## src/rtl/muldiv_pkg.sv

```systemverilog
// ============================================================================
// Module      : muldiv_pkg
// Description : Shared types and constants for the RV32M multiply/divide unit.
// Revision    : 1.0 - initial release
// ============================================================================
`default_nettype none

package muldiv_pkg;

  typedef enum logic [1:0] {
    IDLE = 2'd0,
    CALC = 2'd1,
    DONE = 2'd2
  } state_t;

  // funct3 encodings of the RV32M instructions
  localparam logic [2:0] OP_MUL    = 3'd0;
  localparam logic [2:0] OP_MULH   = 3'd1;
  localparam logic [2:0] OP_MULHSU = 3'd2;
  localparam logic [2:0] OP_MULHU  = 3'd3;
  localparam logic [2:0] OP_DIV    = 3'd4;
  localparam logic [2:0] OP_DIVU   = 3'd5;
  localparam logic [2:0] OP_REM    = 3'd6;
  localparam logic [2:0] OP_REMU   = 3'd7;

  localparam int         MD_ITER   = 32;
  localparam logic [5:0] MD_LAST   = 6'(MD_ITER - 1);

endpackage

`default_nettype wire

```

## src/rtl/muldiv_step.sv

```systemverilog
// ============================================================================
// Module      : muldiv_step
// Description : One combinational radix-2 iteration: shift-add multiply or
//               restoring shift-subtract divide on unsigned magnitudes.
// Revision    : 1.0 - initial release
// ============================================================================
`default_nettype none

module muldiv_step
  import muldiv_pkg::*;
(
  input  logic [31:0] acc,
  input  logic [31:0] operand,
  input  logic [31:0] mcand_div,
  input  logic        div_class,
  output logic [31:0] acc_next,
  output logic [31:0] operand_next
);

  logic [32:0] w_sum;
  logic [32:0] w_shifted;
  logic [32:0] w_diff;

  always_comb begin
    w_sum        = {1'b0, acc} + {1'b0, mcand_div};
    w_shifted    = {acc, operand[31]};
    w_diff       = w_shifted - {1'b0, mcand_div};
    acc_next     = acc;
    operand_next = operand;
    if (div_class) begin
      // acc holds the partial remainder; operand shifts dividend out, quotient in
      if (w_shifted >= {1'b0, mcand_div}) begin
        acc_next     = w_diff[31:0];
        operand_next = {operand[30:0], 1'b1};
      end else begin
        acc_next     = w_shifted[31:0];
        operand_next = {operand[30:0], 1'b0};
      end
    end else if (operand[0]) begin
      // {acc, operand} is the 64-bit product shifting right one bit per step
      acc_next     = w_sum[32:1];
      operand_next = {w_sum[0], operand[31:1]};
    end else begin
      acc_next     = {1'b0, acc[31:1]};
      operand_next = {acc[0], operand[31:1]};
    end
  end

endmodule

`default_nettype wire

```

## src/rtl/muldiv_unit.sv

```systemverilog
// ============================================================================
// Module      : muldiv_unit
// Description : Iterative RV32M multiply/divide unit for the execute stage.
//               Optional MULDIV_FAST_MUL_EN: single-cycle multiplies.
// Revision    : 1.0 - initial release
// ============================================================================
`default_nettype none

module muldiv_unit
  import muldiv_pkg::*;
(
  input  logic        clk,
  input  logic        rst_n,
  input  logic        MulDivE,
  input  logic [2:0]  MulDivOpE,
  input  logic [31:0] SrcAE,
  input  logic [31:0] SrcBE,
  input  logic        FlushE,
  output logic        MulDivBusy,
  output logic        MulDivDone,
  output logic [31:0] MulDivResult
);

  state_t      r_state;
  state_t      w_next_state;
  logic [5:0]  r_count;
  logic [31:0] r_acc;
  logic [31:0] r_opnd;
  logic [31:0] r_divisor;
  logic [2:0]  r_op;
  logic        r_neg_q;
  logic        r_neg_r;

  logic        w_accept;
  logic        w_div_op;
  logic        w_a_signed;
  logic        w_b_signed;
  logic        w_a_neg;
  logic        w_b_neg;
  logic [31:0] w_a_mag;
  logic [31:0] w_b_mag;
  logic        w_div_zero;
  logic        w_overflow;
  logic        w_fast_mul;
  logic        w_short;
  logic [31:0] w_short_result;
  logic [31:0] w_step_acc;
  logic [31:0] w_step_opnd;
  logic [63:0] w_prod;
  logic [63:0] w_prod_fix;
  logic [31:0] w_quot;
  logic [31:0] w_rem;
  logic [31:0] w_final;

  assign w_accept   = (r_state == IDLE) && MulDivE && !FlushE;
  assign w_div_op   = MulDivOpE[2];
  assign w_a_signed = (MulDivOpE == OP_MULH) || (MulDivOpE == OP_MULHSU) ||
                      (MulDivOpE == OP_DIV)  || (MulDivOpE == OP_REM);
  assign w_b_signed = (MulDivOpE == OP_MULH) || (MulDivOpE == OP_DIV) ||
                      (MulDivOpE == OP_REM);
  assign w_a_neg    = w_a_signed && SrcAE[31];
  assign w_b_neg    = w_b_signed && SrcBE[31];
  assign w_a_mag    = w_a_neg ? (~SrcAE + 32'd1) : SrcAE;
  assign w_b_mag    = w_b_neg ? (~SrcBE + 32'd1) : SrcBE;
  assign w_div_zero = w_div_op && (SrcBE == 32'd0);
  assign w_overflow = ((MulDivOpE == OP_DIV) || (MulDivOpE == OP_REM)) &&
                      (SrcAE == 32'h8000_0000) && (SrcBE == 32'hFFFF_FFFF);

`ifdef MULDIV_FAST_MUL_EN
  logic signed [63:0] w_fa;
  logic signed [63:0] w_fb;
  logic signed [63:0] w_fprod;
  // 33-bit signed operands, extended so the product is taken at 64 bits
  assign w_fa       = {{32{w_a_signed & SrcAE[31]}}, SrcAE};
  assign w_fb       = {{32{w_b_signed & SrcBE[31]}}, SrcBE};
  assign w_fprod    = w_fa * w_fb;
  assign w_fast_mul = !w_div_op;
`else
  assign w_fast_mul = 1'b0;
`endif

  assign w_short = w_div_zero || w_overflow || w_fast_mul;

  always_comb begin
    w_short_result = 32'd0;
    if (w_div_zero)
      w_short_result = MulDivOpE[1] ? SrcAE : 32'hFFFF_FFFF;
    else if (w_overflow)
      w_short_result = MulDivOpE[1] ? 32'd0 : 32'h8000_0000;
`ifdef MULDIV_FAST_MUL_EN
    else if (w_fast_mul)
      w_short_result = (MulDivOpE == OP_MUL) ? w_fprod[31:0] : w_fprod[63:32];
`endif
  end

  muldiv_step u_step (
    .acc          (r_acc),
    .operand      (r_opnd),
    .mcand_div    (r_divisor),
    .div_class    (r_op[2]),
    .acc_next     (w_step_acc),
    .operand_next (w_step_opnd)
  );

  // Sign fix-up is applied to the final step's outputs as CALC retires
  always_comb begin
    w_prod     = {w_step_acc, w_step_opnd};
    w_prod_fix = r_neg_q ? (~w_prod + 64'd1) : w_prod;
    w_quot     = r_neg_q ? (~w_step_opnd + 32'd1) : w_step_opnd;
    w_rem      = r_neg_r ? (~w_step_acc + 32'd1) : w_step_acc;
    case (r_op)
      OP_MUL:                    w_final = w_prod_fix[31:0];
      OP_MULH, OP_MULHSU, OP_MULHU: w_final = w_prod_fix[63:32];
      OP_DIV, OP_DIVU:           w_final = w_quot;
      default:                   w_final = w_rem;
    endcase
  end

  always_ff @(posedge clk) begin
    if (!rst_n) r_state <= IDLE;
    else        r_state <= w_next_state;
  end

  always_comb begin
    w_next_state = r_state;
    MulDivBusy   = 1'b0;
    MulDivDone   = 1'b0;
    case (r_state)
      IDLE: begin
        MulDivBusy = w_accept;
        if (w_accept) w_next_state = w_short ? DONE : CALC;
      end
      CALC: begin
        MulDivBusy = 1'b1;
        if (FlushE)                 w_next_state = IDLE;
        else if (r_count == MD_LAST) w_next_state = DONE;
      end
      DONE: begin
        MulDivDone   = !FlushE;
        w_next_state = IDLE;
      end
      default: w_next_state = IDLE;
    endcase
  end

  always_ff @(posedge clk) begin
    if (!rst_n) begin
      r_count      <= 6'd0;
      r_acc        <= 32'd0;
      r_opnd       <= 32'd0;
      r_divisor    <= 32'd0;
      r_op         <= OP_MUL;
      r_neg_q      <= 1'b0;
      r_neg_r      <= 1'b0;
      MulDivResult <= 32'd0;
    end else begin
      case (r_state)
        IDLE: begin
          if (w_accept) begin
            r_count   <= 6'd0;
            r_op      <= MulDivOpE;
            r_neg_q   <= w_a_neg ^ w_b_neg;
            r_neg_r   <= w_a_neg;
            r_acc     <= 32'd0;
            r_opnd    <= w_div_op ? w_a_mag : w_b_mag;
            r_divisor <= w_div_op ? w_b_mag : w_a_mag;
            if (w_short) MulDivResult <= w_short_result;
          end
        end
        CALC: begin
          if (!FlushE) begin
            r_acc   <= w_step_acc;
            r_opnd  <= w_step_opnd;
            r_count <= r_count + 6'd1;
            if (r_count == MD_LAST) MulDivResult <= w_final;
          end
        end
        default: ;
      endcase
    end
  end

endmodule

`default_nettype wire

```

## config.mk

```make
export PLATFORM = ihp-sg13g2
export DESIGN_NAME = muldiv_unit
export DESIGN_NICKNAME = d
export VERILOG_FILES = /design/src/rtl/muldiv_pkg.sv /design/src/rtl/muldiv_step.sv /design/src/rtl/muldiv_unit.sv
export SDC_FILE = /design/constraint.sdc
export NUM_CORES = 1
export LEC_CHECK = 0
export BUFFER_PORTS_ARGS = -buffer_cell sg13g2_buf_2
export CAP_MARGIN = 5
export CORE_UTILIZATION = 58
export CTS_CLUSTER_DIAMETER = 120
export DETAILED_ROUTE_END_ITERATION = 10
export GPL_TIMING_DRIVEN = 0
export PLACE_DENSITY = 0.77
export SKIP_CTS_REPAIR_TIMING = 1
export SYNTH_ARGS = -nofsm -noshare
export SYNTH_HDL_FRONTEND = slang
export SYNTH_SLANG_ARGS = --single-unit
```

## constraint.sdc

```tcl
create_clock -name clk -period 3.5 [get_ports clk]
set_clock_uncertainty 0.2 [all_clocks]
set_input_delay 0.175 -clock clk [delete_from_list [all_inputs] [get_ports clk]]
set_output_delay 0.175 -clock clk [all_outputs]
set_load 0.03 [all_outputs]
```

==> results of run 1 <==
[sequential cells by signal (all words and copies together), names as in the netlist]
name and cells:
r_acc 32, r_count 6, r_neg_r 1, MulDivResult 32
r_op 3, r_neg_q 1, r_opnd 32, r_divisor 32
r_state 2
[worst max-delay path, delay by kind of cell, from the launching register on]
kind	cells	cell delay, ns
flops	1	0.19
simple gates	9	1.43
compound gates	6	0.84
buf+inv	13	1.33
xor+xnor	1	0.11
[cell usage after synthesis (all sizes together) (51+ instances only)]
| cell | n | share of area [%] |
|---|---|---|
| nor2 | 362 | 8.3 |
| o21ai | 214 | 6.1 |
| nor4 | 60 | 2.4 |
| buf | 354 | 9.7 |
| and2 | 61 | 1.7 |
| nand2b | 57 | 1.6 |
| xnor2 | 136 | 6.2 |
| a221oi | 97 | 4.4 |
| nand2 | 208 | 4.8 |
| xor2 | 66 | 3.0 |
| a21o | 53 | 2.1 |
| a22oi | 58 | 2.0 |
| nand3 | 75 | 2.1 |
| dfrbpq | 141 | 22 |
| or2 | 51 | 1.5 |
| nor3 | 84 | 2.5 |
| inv | 94 | 1.6 |
| mux2 | 99 | 5.7 |
| a21oi | 227 | 6.5 |
[cells in the final DEF (no fill, tap or decap), drive strengths merged, types with 66 or more instances in the layout]
cell type,n
mux2,99
nor3,84
dfrbpq,141
inv,107
a221oi,97
nand2,208
buf,775
xor2,66
o21ai,214
nand3,75
xnor2,136
a21oi,227
nor2,362
tiehi,141
[power by group]
part	switching, uW	internal (uW)	total, uW
registers	29.7	2280	2300
logic	1090	748	1840
clock network	680	1370	2050
total	1800	4390	6190
[metal layers]
layer	routed length [um]	part of all wire, %
Metal2	43200	40
Metal3	44100	41
Metal4	19400	18
Metal5	937	0.87
[cell families (layout without fill, tap and decap cells)]
kind of cell | count (synthesis) | after routing
AOI/OAI and AO/OA | 649 | 649
and+or+nand+nor | 1118 | 1118
xor gates and xnor gates | 202 | 202
buffers and inverters | 448 | 892
other | 1 | 141
muxes | 99 | 99
DFF | 141 | 141
[metrics by stage]
stage                     setup WS, ns  hold slack (ns)  util (%)
after global routing            -0.921          0.00629      71.4
after global placement          -0.893           0.0830      62.2
after detailed placement         -1.77           0.0928      64.6
after floorplan                 0.0511           0.0705         -
final                           -0.740           0.0156      71.4
after CTS                        -1.78           -0.170      67.5
[worst max path at each step]
stage               slack (ns)                to  depth (start not counted)         start
finish                   -0.74  MulDivResult[31]                         29  r_divisor[0]
floorplan                 0.05  MulDivResult[30]                         25      r_acc[0]
global placement         -0.89  MulDivResult[31]                         23     r_acc[16]
global route             -0.92  MulDivResult[24]                         29  r_divisor[0]
CTS                      -1.78   MulDivResult[1]                         23       r_op[2]
detailed placement       -1.77  MulDivResult[31]                         23       r_op[2]
[final cells by class]
type,instances,area [sq um],share of cell area (%)
buffer,340,3050,7.94
clock inverter,13,70.8,0.184
tie,141,1020,2.67
timing repair buffer,396,3610,9.40
inverter,94,517,1.35
multi-input combinational,2068,21700,56.5
clock buffer,49,1500,3.92
sequential,141,6910,18.0
==> run metrics, run 1 <==
Post-Synthesis Cells=2658; vias in the first global route=20300; synthesis-stage register bit count=141; final setup fails=32; Antenna Nets Post-Route=0; CTS tree=built; via count=22700; FF-to-FF path depth=29; die area=0.0723 sq mm; clk sinks=141; synth warn=1; Hold Crit Depth=5; Worst EP arrival=4.31 ns; Horiz. Die Dim=269 um; Post-Syn Area=0.0317 sq mm; Setup TNS=-18.67 ns; Max Clk Rate=236 MHz; worst hold endpoint=MulDivResult[8]; pwr dens=161 mW/mm^2; antenna violations before repair=0; Worst-path clk slew=0.03 ns; Final Worst Setup Slack=-0.740 ns; most used routing layer=Metal2; IO buf count=77; All-Layer GR Usage=18.5%; CP max stage cell=nand4_1; Clock Tree Buf Depth=3; CTS Buf Count=49; Synth Flop Type=dfrbpq_1; critical path fanouts, max=8; Initial Utilization=59.0%; violation count after the first detailed-route iteration=2736; Worst-Skew Late Latency=0.39 ns; max-fanout violation count=1; RSZ-0062 raised after global routing=true; main combinational cell family by area after synthesis=simple AND/OR/NAND/NOR gates; tap cells=0; fillcell total=2719; Metal3 Track Usage GR=27.6%; Worst R2R Setup Slack=-0.74 ns; final hold viol count=0; reg-to-reg endpoint=MulDivResult[31]; GP Congestion=0.610; largest net degree at the start of global routing=17; failing checks=fanout limit, setup timing; die height=269 um; final worst path period need=4.24 ns; post-synthesis xor/xnor area fraction=9.24%; Metal2 Use GR=42.9%; status=finished, violations left; Critical Path Start Type=register; core box area=0.0538 sq mm; Post-Layout Cell Count=3242; Final Cell Area=0.0384 sq mm; clk root buf=buf_8; min-delay src=SrcAE[8]; mux cell area share after synthesis=5.67%; HPWL after DPL=86900 um; H-tree Lvls=5; routing usage on Metal4=5.56%; n_diodes=0; DRC=0; Rows=61; Setup CP Type=register to register; Final #Nets=3302; Inst Count DP=3051; Critical Path End Type=register; sequential element share of the synthesized area=21.8%; Vias/cell=7.01; Max stage delay on crit path=0.33 ns; Total Power=6190 uW; worst r2r src=r_divisor[0]; Req. time, crit path=3.57 ns; Area Overhead vs Synth=20.9%; simple-gate share of the synthesized area=30.8%; Yosys cell types=39; Final Slew Violations=0; Slew Limit Headroom=75.5%; Slew @ Worst Pin=0.614 ns; Max Cap Viol=0; DP Area=0.0347 sq mm; Compound-Gate Fraction of Synth Area=21.2%; IO Pins=105; VDD IR max=8.79 mV; WL per Instance=33.2 um; number of iterations in the first detailed-routing pass=5; P_leak=1.18 uW; fin crit share=121%; Hold Path Class=input pin to register; share of layout cells above drive strength 1=12.2%; Avg Cell Area, Syn=11.9 sq um; Routed WL=108000 um; first-pass GRT wire length=151000 um; GR Overflow Total=0
Note: power is estimated with default switching activity, not from simulation.
==> run 2, diff against run 1 <==
Settings changed: CORE_UTILIZATION 58 to 60.
Clock period 3.5 ns to 4.34 ns, I/O delays scaled along.
==> run 2 against run 1 <==
Net effect:
- the flow finishes with violations (fanout limit)
- flip-flop and latch count is the same
- sequential power down 19%
- count of clock-buffer cells in the layout unchanged
- largest power group unchanged
==> run metrics, run 2 (synthesis results as in run 1) <==
status=finished, violations left; failing checks=fanout limit; core box area=0.0520 sq mm (-3.3%); Routed WL=106000 um (-1.8%); fillcell total=2737 (+0.66%); Metal4 routed WL=18000 um (-6.9%); HPWL after DPL=87100 um (+0.22%); violation count after the first detailed-route iteration=2777 (+1.5%); P_leak=1.12 uW (-5.7%); Metal2 Use GR=44.1% (+1.2 points); pwr dens=132 mW/mm^2 (-18%); Comb pwr share=27.9% (-1.8 points); final setup fails=0 (-100%); CTS Buf Count=49 (unchanged); n_diodes=0 (unchanged); Worst-Skew Late Latency=0.38 ns (about the same); die area=0.0702 sq mm (-2.9%); critical path fanouts, max=8 (unchanged); share of layout cells above drive strength 1=10.3% (-1.9 points); clk root buf=buf_8; worst hold endpoint=MulDivResult[24]; Setup CP Type=register to register; most common cell after layout, fill and taps aside=buf_1; Hold Path Class=input pin to register; tap cells=0 (unchanged); GP Congestion=0.607 (-0.64%); via count=22300 (-1.9%); min-delay src=SrcAE[24]; Worst Path Buf+Inv=13 (unchanged); CP most frequent cell=buf_1; CTS tree=built; most used routing layer=Metal2; routing usage on Metal4=5.61% (+0.045 points); Max Clk Rate=230 MHz (-2.3%); first-pass GRT wire length=152000 um (+0.69%); Worst Setup Slack post-DPL=-0.971 ns (+0.796 ns); internal power=3460 uW (-21%); Clock Tree Buf Depth=3 (unchanged); Worst EP arrival=4.40 ns (+0.09 ns); CP max stage cell=nand4_1; Max Cap Viol=0 (unchanged); clk sinks=141 (unchanged); number of iterations in the first detailed-routing pass=5 (unchanged); Max stage delay on crit path=0.29 ns (-0.04 ns); Total Power=4890 uW (-21%); DRC=0 (unchanged); wl on Metal2=42600 um (-1.4%); most frequent cells in the layout=427 x buf_1, 358 x nor2_1, 220 x a21oi_1, 214 x o21ai_1, 203 x nand2_1; WL per Instance=33.5 um (+0.82%); Hold Crit Depth=5 (unchanged); Horiz. Die Dim=265 um (-1.5%); Critical Path End Type=register; Slew @ Worst Pin=0.447 ns (-0.167 ns); Req. time, crit path=4.40 ns (+0.83 ns); Final Core Density=71.2% (-0.14 points); FF-to-FF path depth=30 (+3.4%); Metal3 Track Usage GR=29.0% (+1.4 points); Vias/cell=7.06 (+0.65%); max-fanout violation count=1 (unchanged); Antenna Nets Post-Route=0 (unchanged); All-Layer GR Usage=19.3% (+0.74 points); H-tree Lvls=5 (unchanged); Final Slew Violations=0 (unchanged); final worst path period need=4.34 ns (+0.0985 ns); RSZ-0062 raised after global routing=true; Slew Limit Headroom=82.2% (+6.7 points); Critical Path Source=r_acc[14]; die height=265 um (-1.5%); fin crit share=100% (-21 points); Rows=60 (-1.6%); Post-Layout Cell Count=3159 (-2.6%); IO buf count=77 (unchanged); worst r2r src=r_acc[14]; largest net degree at the start of global routing=17 (unchanged); reg-to-reg endpoint=MulDivResult[31]; Worst R2R Setup Slack=0.001 ns (+0.74 ns); Clock Power Share=34.0% (+0.9 points); VDD IR max=3.40 mV (-61%); Inst Count DP=3051 (unchanged); Final #Nets=3219 (-2.5%); Final Worst Setup Slack=0.00132 ns (+0.742 ns); IO Pins=105 (unchanged); Seq pwr share=38.0% (+0.8 points); Critical Path Start Type=register; Initial Utilization=61.0% (+2.0 points); switching share of power=29.2% (+0.14 points); final hold viol count=0 (unchanged); CP delay by family, top=simple AND/OR/NAND/NOR gates; Worst-path clk slew=0.03 ns (about the same); P_sw=1430 uW (-21%); vias in the first global route=20500 (+1.2%); Metal3 WL=44200 um (about the same); antenna violations before repair=0 (unchanged); Area Overhead vs Synth=16.8%; GR Overflow Total=0 (unchanged)
==> run 2: cell count changes in the layout (fill, tap and decap cells not counted), sizes merged <==
| cell | previous run | this run |
|---|---|---|
| dlygate4sd3 | 10 | 5 |
| buf | 775 | 697 |
==> run 2: cell type report <==
type / count / area, sq um / area share (%)
tie cells: 141 / 1020 / 2.76
clock buffers: 49 / 1500 / 4.06
flip-flops and latches: 141 / 6910 / 18.6
multi-input cells: 2068 / 21400 / 57.9
repair buffers: 303 / 2540 / 6.85
inverters: 94 / 513 / 1.39
plain buffers: 350 / 3060 / 8.25
clock inverters: 13 / 70.8 / 0.191
==> run 2: metrics by stage <==
step | TNS [ns] | hold slack (ns) | area [sq um]
floorplan | 0 | 0.0705 | 32800
global placement | -0.0334 | 0.0830 | 33500
detailed placement | -24.63 | 0.0897 | 34700
CTS | -25.59 | -0.121 | 36300
global route | -0.491 | 0.000454 | 37100
finish | 0 | 0.0284 | 37100
==> run 2: power by group through the flow <==
| stage | sequential [uW] | combinational [uW] | clock, uW |
|---|---|---|---|
| after floorplan | 1870 | 855 | 0 |
| after global placement | 1870 | 1160 | 0 |
| after detailed placement | 1870 | 1240 | 0 |
| after CTS | 1860 | 1250 | 1640 |
| after global routing | 1860 | 1450 | 1710 |
| final | 1860 | 1360 | 1660 |
==> run 2: metal layers <==
metal,vias to the layer above,part of all wire [%]
Metal1,10100,-
Metal2,10200,40
Metal3,1927,42
Metal4,79,17
Metal5,-,0.88
==> run 2: how the worst max path moves through the flow <==
stage / endpoint / slack [ns] / cells past startpoint
2_1_floorplan: MulDivResult[30] / 0.89 / 25
3_3_place_gp: MulDivResult[31] / -0.03 / 22
3_5_place_dp: MulDivResult[31] / -0.97 / 23
4_1_cts: MulDivResult[31] / -1.02 / 23
5_1_grt: MulDivResult[31] / -0.17 / 31
6_report: MulDivResult[31] / 0.001 / 30
==> run 2: worst reg2reg max path: cells and delay by family, from the launching register on <==
family | cells | stage delay (ns)
simple gates | 10 | 1.72
compound gates | 4 | 0.48
mux | 2 | 0.32
xor+xnor | 1 | 0.13
buf+inv | 13 | 1.20
flops | 1 | 0.19
==> run 3, diff against run 2 <==
Clock period 4.34 ns to 4.78 ns, I/O delays scaled along.
==> run 3 against run 2 <==
Net effect:
- the flow still finishes with violations (fanout limit)
- die area did not move
- fmax fell by 6.0%
- via count fell by 1.1%
- clock power fell by 9.6%
- first-iteration DRC count fell by 2.2%
- combinational power fell by 11%
- routed wire length fell by 0.92%
- setup slack improved by 0.16 ns
- worst hold slack got worse by 0.016 ns
- flip-flop and latch count did not move
- sequential share of layout area rose by 0.25 points
- critical path type unchanged
- largest power group unchanged
- highest routed layer unchanged
==> run metrics, run 3 (synthesis results as in run 1) <==
CP max stage cell=nand4_1; fin crit share=96.6% (-3.4 points); Antenna Nets Post-Route=0 (unchanged); final hold viol count=0 (unchanged); Vias/cell=7.04 (-0.20%); vias in the first global route=20500 (unchanged); Worst-Skew Late Latency=0.38 ns (about the same); Comb pwr share=27.5% (-0.4 points); number of iterations in the first detailed-routing pass=5 (unchanged); Hold Path Class=input pin to register; Horiz. Die Dim=265 um (unchanged); Clock Power Share=34.1% (about the same); share of layout cells above drive strength 1=9.33% (-0.99 points); max-fanout violation count=1 (unchanged); Worst EP arrival=4.67 ns (+0.27 ns); DRC=0 (unchanged); failing checks=fanout limit; Critical Path Start Type=register; All-Layer GR Usage=19.3% (unchanged); status=finished, violations left; critical path fanouts, max=8 (unchanged); switching share of power=29.0% (-0.19 points); GP Congestion=0.607 (unchanged); CTS Buf Count=49 (unchanged); tap cells=0 (unchanged); Worst Setup Slack post-DPL=-0.531 ns (+0.440 ns); Final #Nets=3190 (-0.90%); antenna violations before repair=0 (unchanged); Worst Path Buf+Inv=13 (unchanged); Slew @ Worst Pin=0.525 ns (+0.0773 ns); Initial Utilization=61.0% (unchanged); WHS=0.0128 ns (-0.0156 ns); IO Pins=105 (unchanged); IO buf count=77 (unchanged); Setup CP Type=register to register; P_leak=1.14 uW (+2.1%); Final Slew Violations=0 (unchanged); most common cell after layout, fill and taps aside=buf_1; die area=0.0702 sq mm (unchanged); Slew Limit Headroom=79.1% (-3.1 points); Req. time, crit path=4.84 ns (+0.44 ns); first-pass GRT wire length=152000 um (unchanged); clk root buf=buf_8; Max Cap Viol=0 (unchanged); final setup fails=0 (unchanged); via count=22000 (-1.1%); H-tree Lvls=5 (unchanged); GR Overflow Total=0 (unchanged); Max Clk Rate=217 MHz (-6.0%); P_sw=1280 uW (-11%); Area Overhead vs Synth=15.2%; Final Worst Setup Slack=0.163 ns (+0.162 ns); final worst path period need=4.62 ns (+0.278 ns); Clock Tree Buf Depth=3 (unchanged); Critical Path End Type=register; clk sinks=141 (unchanged); core box area=0.0520 sq mm (unchanged); Worst-path clk slew=0.03 ns (about the same); n_diodes=0 (unchanged); Max stage delay on crit path=0.30 ns (about the same); pwr dens=120 mW/mm^2 (-8.8%); violation count after the first detailed-route iteration=2715 (-2.2%); VDD IR max=3.97 mV (+17%); die height=265 um (unchanged); Seq pwr share=38.4% (+0.4 points); CTS tree=built; CP most frequent cell=buf_1; WL per Instance=33.5 um (about the same); HPWL after DPL=87100 um (unchanged); CP delay by family, top=simple AND/OR/NAND/NOR gates; largest net degree at the start of global routing=17 (unchanged); Routed WL=105000 um (-0.92%); internal power=3120 uW (-9.8%); Rows=60 (unchanged); most frequent cells in the layout=415 x buf_1, 358 x nor2_1, 223 x a21oi_1, 214 x o21ai_1, 203 x nand2_1
## run 3: final timing paths
| kind | from | depth (start not counted) | slack [ns] | endpoint |
|---|---|---|---|---|
| setup / recovery | r_acc[14] | 29 | 0.16 | MulDivResult[31] |
| hold / removal | MulDivOpE[0] | 3 | 0.01 | r_op[0] |
| setup reg to reg | r_acc[14] | 29 | 0.16 | MulDivResult[31] |
| hold reg to reg | MulDivResult[23] | 2 | 0.09 | MulDivResult[23] |
## run 3: layer usage
metal,up-vias,track usage [%],wire length (um)
Metal5,-,0.343,1060
Metal2,10100,44.1,42200
Metal4,100,5.61,17700
Metal3,1828,29.0,43800
Metal1,10000,-,-
## run 3: power groups by stage
stage	combinational, uW	sequential, uW	clock (uW)
final	1210	1690	1500
after global routing	1290	1690	1550
after CTS	1140	1690	1490
after detailed placement	1130	1700	0
after global placement	1050	1700	0
after floorplan	776	1700	0
## run 3: per-stage QoR
step	utilization (%)	power [uW]	instance area (sq um)	TNS [ns]	instances
after floorplan	-	2470	32800	0	2798
after global routing	70.3	4530	36600	-0.103	3130
after detailed placement	66.7	2830	34700	-8.13	3051
after CTS	69.8	4320	36300	-8.92	3113
final	70.3	4400	36600	0	3130
after global placement	64.3	2750	33500	0	2875
## run 3: tightest hold or removal path: stages
cell,delay (ns)
buf_1,0.11
mux2_1,0.13
and2_1,0.07
## run 3: final cells by class
class / count / area [sq um]
Buffer: 354 / 3080
Clock inverter: 13 / 70.8
Timing Repair Buffer: 270 / 2170
Fill cell: 2772 / 15500
Tie cell: 141 / 1020
Multi-Input combinational cell: 2068 / 21300
Clock buffer: 49 / 1500
Sequential cell: 141 / 6910
Inverter: 94 / 513
